--- config.mk ---
export PLATFORM = asap7
export DESIGN_NAME = sensor_conditioner
export DESIGN_NICKNAME = d
export VERILOG_FILES = /design/src/rtl/sensor_conditioner.sv
export SDC_FILE = /design/constraint.sdc
export NUM_CORES = 1
export LEC_CHECK = 0
export BUFFER_PORTS_ARGS = -buffer_cell BUFx2_ASAP7_75t_R
export CAP_MARGIN = 20
export CORE_ASPECT_RATIO = 0.75
export CORE_MARGIN = 1.5
export CORE_UTILIZATION = 49
export CORNER = WC
export CTS_CLUSTER_SIZE = 20
export DETAILED_ROUTE_END_ITERATION = 16
export PLACE_DENSITY = 0.81
export SKIP_CTS_REPAIR_TIMING = 1
export SLEW_MARGIN = 20
export SYNTH_ARGS = -nofsm -noshare
export SYNTH_HDL_FRONTEND = slang
export SYNTH_SLANG_ARGS = --single-unit
--- constraint.sdc ---
# times in ps, capacitances in fF
create_clock -name clock -period 698 [get_ports clock]
set_input_delay 34.9 -clock clock [delete_from_list [all_inputs] [get_ports clock]]
set_output_delay 34.9 -clock clock [all_outputs]
set_load 1 [all_outputs]
--- src/rtl/sensor_conditioner.sv ---
// Synchronizes and debounces seven asynchronous sensor/button inputs, and derives
// change/press strobes plus a sticky flag for implausible water-level combinations.
module sensor_conditioner #(
    parameter int unsigned DEBOUNCE_CYCLES = 4
) (
    input  logic clock,
    input  logic reset,
    input  logic raw_low_water_level,
    input  logic raw_mid_water_level,
    input  logic raw_high_water_level,
    input  logic raw_earth_humidity,
    input  logic raw_air_humidity,
    input  logic raw_low_temperature,
    input  logic raw_selector,
    input  logic clear_error,
    output logic low_water_level,
    output logic mid_water_level,
    output logic high_water_level,
    output logic earth_humidity,
    output logic air_humidity,
    output logic low_temperature,
    output logic selector_pulse,
    output logic sensors_changed,
    output logic water_conflict,
    output logic water_error_latched
);

    localparam int unsigned NCH     = 7;
    localparam int unsigned NSENS   = 6;
    localparam int unsigned CW      = $clog2(DEBOUNCE_CYCLES);
    localparam int unsigned CH_LOW  = 0;
    localparam int unsigned CH_MID  = 1;
    localparam int unsigned CH_HIGH = 2;
    localparam int unsigned CH_SEL  = 6;

    logic [NCH-1:0] raw_vec;
    logic [NCH-1:0] sync1_q, sync2_q;
    logic [NCH-1:0] stable_q, stable_d;
    logic [CW-1:0]  cnt_q [NCH];
    logic [CW-1:0]  cnt_d [NCH];
    logic           sel_pulse_q, sel_pulse_d;
    logic           changed_q, changed_d;
    logic           conflict_q, conflict_d;
    logic           err_q, err_d;

    assign raw_vec = {raw_selector, raw_low_temperature, raw_air_humidity, raw_earth_humidity,
                      raw_high_water_level, raw_mid_water_level, raw_low_water_level};

    // Per-channel debounce: a differing sample must persist DEBOUNCE_CYCLES cycles to be accepted.
    always_comb begin
        stable_d = stable_q;
        cnt_d    = cnt_q;
        for (int i = 0; i < int'(NCH); i++) begin
            if (sync2_q[i] == stable_q[i]) begin
                cnt_d[i] = '0;
            end else if (cnt_q[i] == CW'(DEBOUNCE_CYCLES - 1)) begin
                stable_d[i] = sync2_q[i];
                cnt_d[i]    = '0;
            end else begin
                cnt_d[i] = cnt_q[i] + CW'(1);
            end
        end
    end

    // Strobes fire alongside the debounced update; the flag path lags the debounced levels.
    always_comb begin
        sel_pulse_d = stable_d[CH_SEL] & ~stable_q[CH_SEL];
        changed_d   = |(stable_d[NSENS-1:0] ^ stable_q[NSENS-1:0]);
        conflict_d  = (stable_q[CH_HIGH] & ~stable_q[CH_MID]) |
                      (stable_q[CH_MID]  & ~stable_q[CH_LOW]);
        err_d       = conflict_q | (err_q & ~clear_error);
    end

    always_ff @(posedge clock or posedge reset) begin
        if (reset) begin
            sync1_q     <= '0;
            sync2_q     <= '0;
            stable_q    <= '0;
            cnt_q       <= '{default: '0};
            sel_pulse_q <= 1'b0;
            changed_q   <= 1'b0;
            conflict_q  <= 1'b0;
            err_q       <= 1'b0;
        end else begin
            sync1_q     <= raw_vec;
            sync2_q     <= sync1_q;
            stable_q    <= stable_d;
            cnt_q       <= cnt_d;
            sel_pulse_q <= sel_pulse_d;
            changed_q   <= changed_d;
            conflict_q  <= conflict_d;
            err_q       <= err_d;
        end
    end

    assign low_water_level     = stable_q[CH_LOW];
    assign mid_water_level     = stable_q[CH_MID];
    assign high_water_level    = stable_q[CH_HIGH];
    assign earth_humidity      = stable_q[3];
    assign air_humidity        = stable_q[4];
    assign low_temperature     = stable_q[5];
    assign selector_pulse      = sel_pulse_q;
    assign sensors_changed     = changed_q;
    assign water_conflict      = conflict_q;
    assign water_error_latched = err_q;

endmodule

==> metrics list <==
- The flow ran to the end, and the final reports show no timing, DRC or antenna violations.
- F_max: 3410 MHz
* Placed standard-cell area: 26.2 um^2
- Summing all multi-input logic gate instances after layout gives 6.30 um^2.
- Synth area leader: DFFASRHQNx1
- Buffers from clock root to sink, at most: 2
- The finished cells cover 29.2 um^2.
- Share of synthesized flip-flops with an asynchronous set or reset: 100%
- The tree is rooted in a BUFx2.
- The detailed router finished its first iteration with 4 violations.
- The final max-slew violation count was 0.
- For the worst setup path, the data required time is 663 ps.
- Final routed wirelength across all metal layers: 303 um
- Detailed-route wire length per cell: 1.22 um
* Most frequent cells after synthesis: DFFASRHQNx1, INVx1, AND2x2, XOR2x2
* CTS HTree Levels: 2
- Setup repair after global routing missed its margin: no
- Between clock sinks in the finished design, the worst skew comes to 7.20 ps.
- For the worst-skew pair, the clock arrives at the later sink with an insertion delay of 77 ps.
- Fill cell count: 193
- Antenna-violating nets left: 0
* Vias in the first global route: 1133
* Launching instance or port of the critical path: stable_q[1]
- The first global-routing pass estimated 503 um of wire.
* Routed via count divided by cell count: 5.04
- Synth Flop Type: DFFASRHQNx1
- Number of placement rows: 21
* Top fanout value on the critical path: 3
- Synth-to-Final Area Change: 33.1%
* Largest net degree at the start of global routing: 40
- Startpoint type of the worst setup path: flop
- The most common cell in the synthesized netlist is DFFASRHQNx1.
- Global routing finished with a remaining overflow of 0.
- The share of synthesized area in the top cell type comes to 67.3%.
- Net count reported at finish: 217
* Cell Count Post-Placement: 215
- The worst path uses 42.1% of the clock period.
- After clock tree synthesis, the clock-pin slew on the worst setup and hold paths is 50 ps.
- The worst path meets setup with 404 ps of slack.
- The die is 8.80 um tall.
- Class of the most critical setup path: reg2out
- Crit end category: output port
- For this configuration, the core starts out at a cell density of 50.5%.
- After floorplanning, the core was sized to cover 43.5 um^2.
* Count of non-filler cells in the finished layout: 249
- Max-cap violations in this run came to 0.
* Inserted Diodes: 0
* Sequential Area: 14.8 um^2
* Tightest Pin Transition: 63.9 ps
- Class of the tightest hold or removal check: in2reg
- TritonCTS created 5 clock buffers.
- In this run the power density over the cells is 5950 nW/um^2.
- The count of buffers added on input and output ports is 19.
* Startpoint of the tightest hold check path: clear_error
- In this run, distinct cell masters in the synthesized netlist total 14.
* Number of hold violations in the final report: 0
- Post-synthesis sequential area ratio: 67.3%
- Counting every sink on the clock net gives 39.
* Pre-Repair DR Iteration Count: 3
* Minimum clock period: 294 ps
* RR Startpoint: sync2_q[3]
- The routed layout has 1254 vias.
- Static Leak: 0.240 uW
- After detailed routing, the number of remaining DRC violations is 0.
- Before CTS, the worst setup slack after placement is 444 ps.
- Horizontal extent of the die: 10.7 um
- The worst pin sits at a relative slew slack of 80.0%.
- Synth warn: 1
* Number of instances in the synthesized netlist: 116
- Post-Syn Area: 22.0 um^2
- Syn_area_per_cell: 0.189 um^2
* Setup TNS after final layout: 0 ps
* Layout cell share with drive strength beyond 1: 43.5%
* Final number of setup-violating endpoints: 0
- TritonCTS clock tree: done
- Placer's final routability congestion estimate: 0.485
* Floorplan die area: 94.4 um^2
- Data arrival time of the worst path: 259 ps
* #FFs+latches synth: 39
- Across every metal layer, demand over resource in global routing totals 4.15%.
- Detailed placement ended at an HPWL of 221 um.
- I/O pins: 20
- Peak supply drop: 1.82 mV
- Top cells by area in the synthesized netlist: DFFASRHQNx1, XOR2x2, AND2x2, INVx1, OA21x2
layout make-up:
type	count	area share [%]
multi-input cells	57	21.6
repair buffers	46	12.4
well taps	42	4.19
tie cells	39	5.84
flip-flops and latches	39	50.6
inverters	19	2.89
clock buffers	7	2.54
cells in the final DEF, fill, tap and decap left out, drive strengths merged, types with 3 or more instances in the layout:
cell type | Yosys | layout
BUF | 0 | 53
DFFASRHQN | 39 | 39
TIEHI | 1 | 39
INV | 19 | 19
AND2 | 15 | 15
XOR2 | 14 | 14
NOR2 | 7 | 7
OA21 | 7 | 7
NAND2 | 6 | 6
AO22 | 3 | 3
path summary, 6_finish.rpt:
path | to | slack, ps | cells past startpoint
worst min-delay path | water_error_latched | 7 | 4
min in group asynchronous | sync1_q[1] | 11 | 4
max in group asynchronous | sensors_changed | 601 | 5
worst min register to register | sync2_q[3] | 62 | 1
worst max register to register | sensors_changed | 432 | 3
worst max-delay path | mid_water_level | 404 | 2
state kept, by name (all words and copies together), names as in the netlist:
name,count
water_error_latched,1
stable_q,7
sync2_q,7
sensors_changed,1
water_conflict,1
selector_pulse,1
sync1_q,7
cnt_q,14
kinds of logic after synthesis:
group | after synthesis | share of synthesized area [%]
XOR/XNOR | 14 | 10.2
flip-flops | 39 | 67.3
AND/OR/NAND/NOR | 30 | 12.0
AO/OA/AOI/OAI | 13 | 6.51
buffers and inverters | 19 | 3.78
other | 1 | 0.199
metrics by stage:
| step | total power, uW | util (%) | hold WS [ps] |
|---|---|---|---|
| finish | 174 | 67.2 | 6.96 |
| global route | 180 | 67.2 | 0.679 |
| CTS | 173 | 62.1 | -53.8 |
| detailed placement | 144 | 60.4 | 41.8 |
| global placement | 142 | 60.4 | 41.7 |
| floorplan | 131 | - | 16.0 |
power by group:
group | internal, uW | switching, uW | leakage (uW)
combinational | 41.0 | 22.5 | 0.135
sequential | 67.9 | 12.9 | 0.0930
clock | 14.2 | 15.2 | 0.0123
routing by layer:
metal  wire length, um  global-route usage (%)  share of wire [%]  vias up
M7                   0                       0                  0        -
M6                   0                       0                  0        0
M5                  11                    1.78                3.6        0
M4                  26                    2.49                8.6       16
M3                 150                    7.57                 50       47
M2                 115                    8.81                 38      704
M1                   -                       -                  -      487
worst max-delay path: stages, from the launching register on:
cell and delay (ps):
DFFASRHQNx1 112, INVx1 34, BUFx2 36
Note: power is estimated with default switching activity, not from simulation.
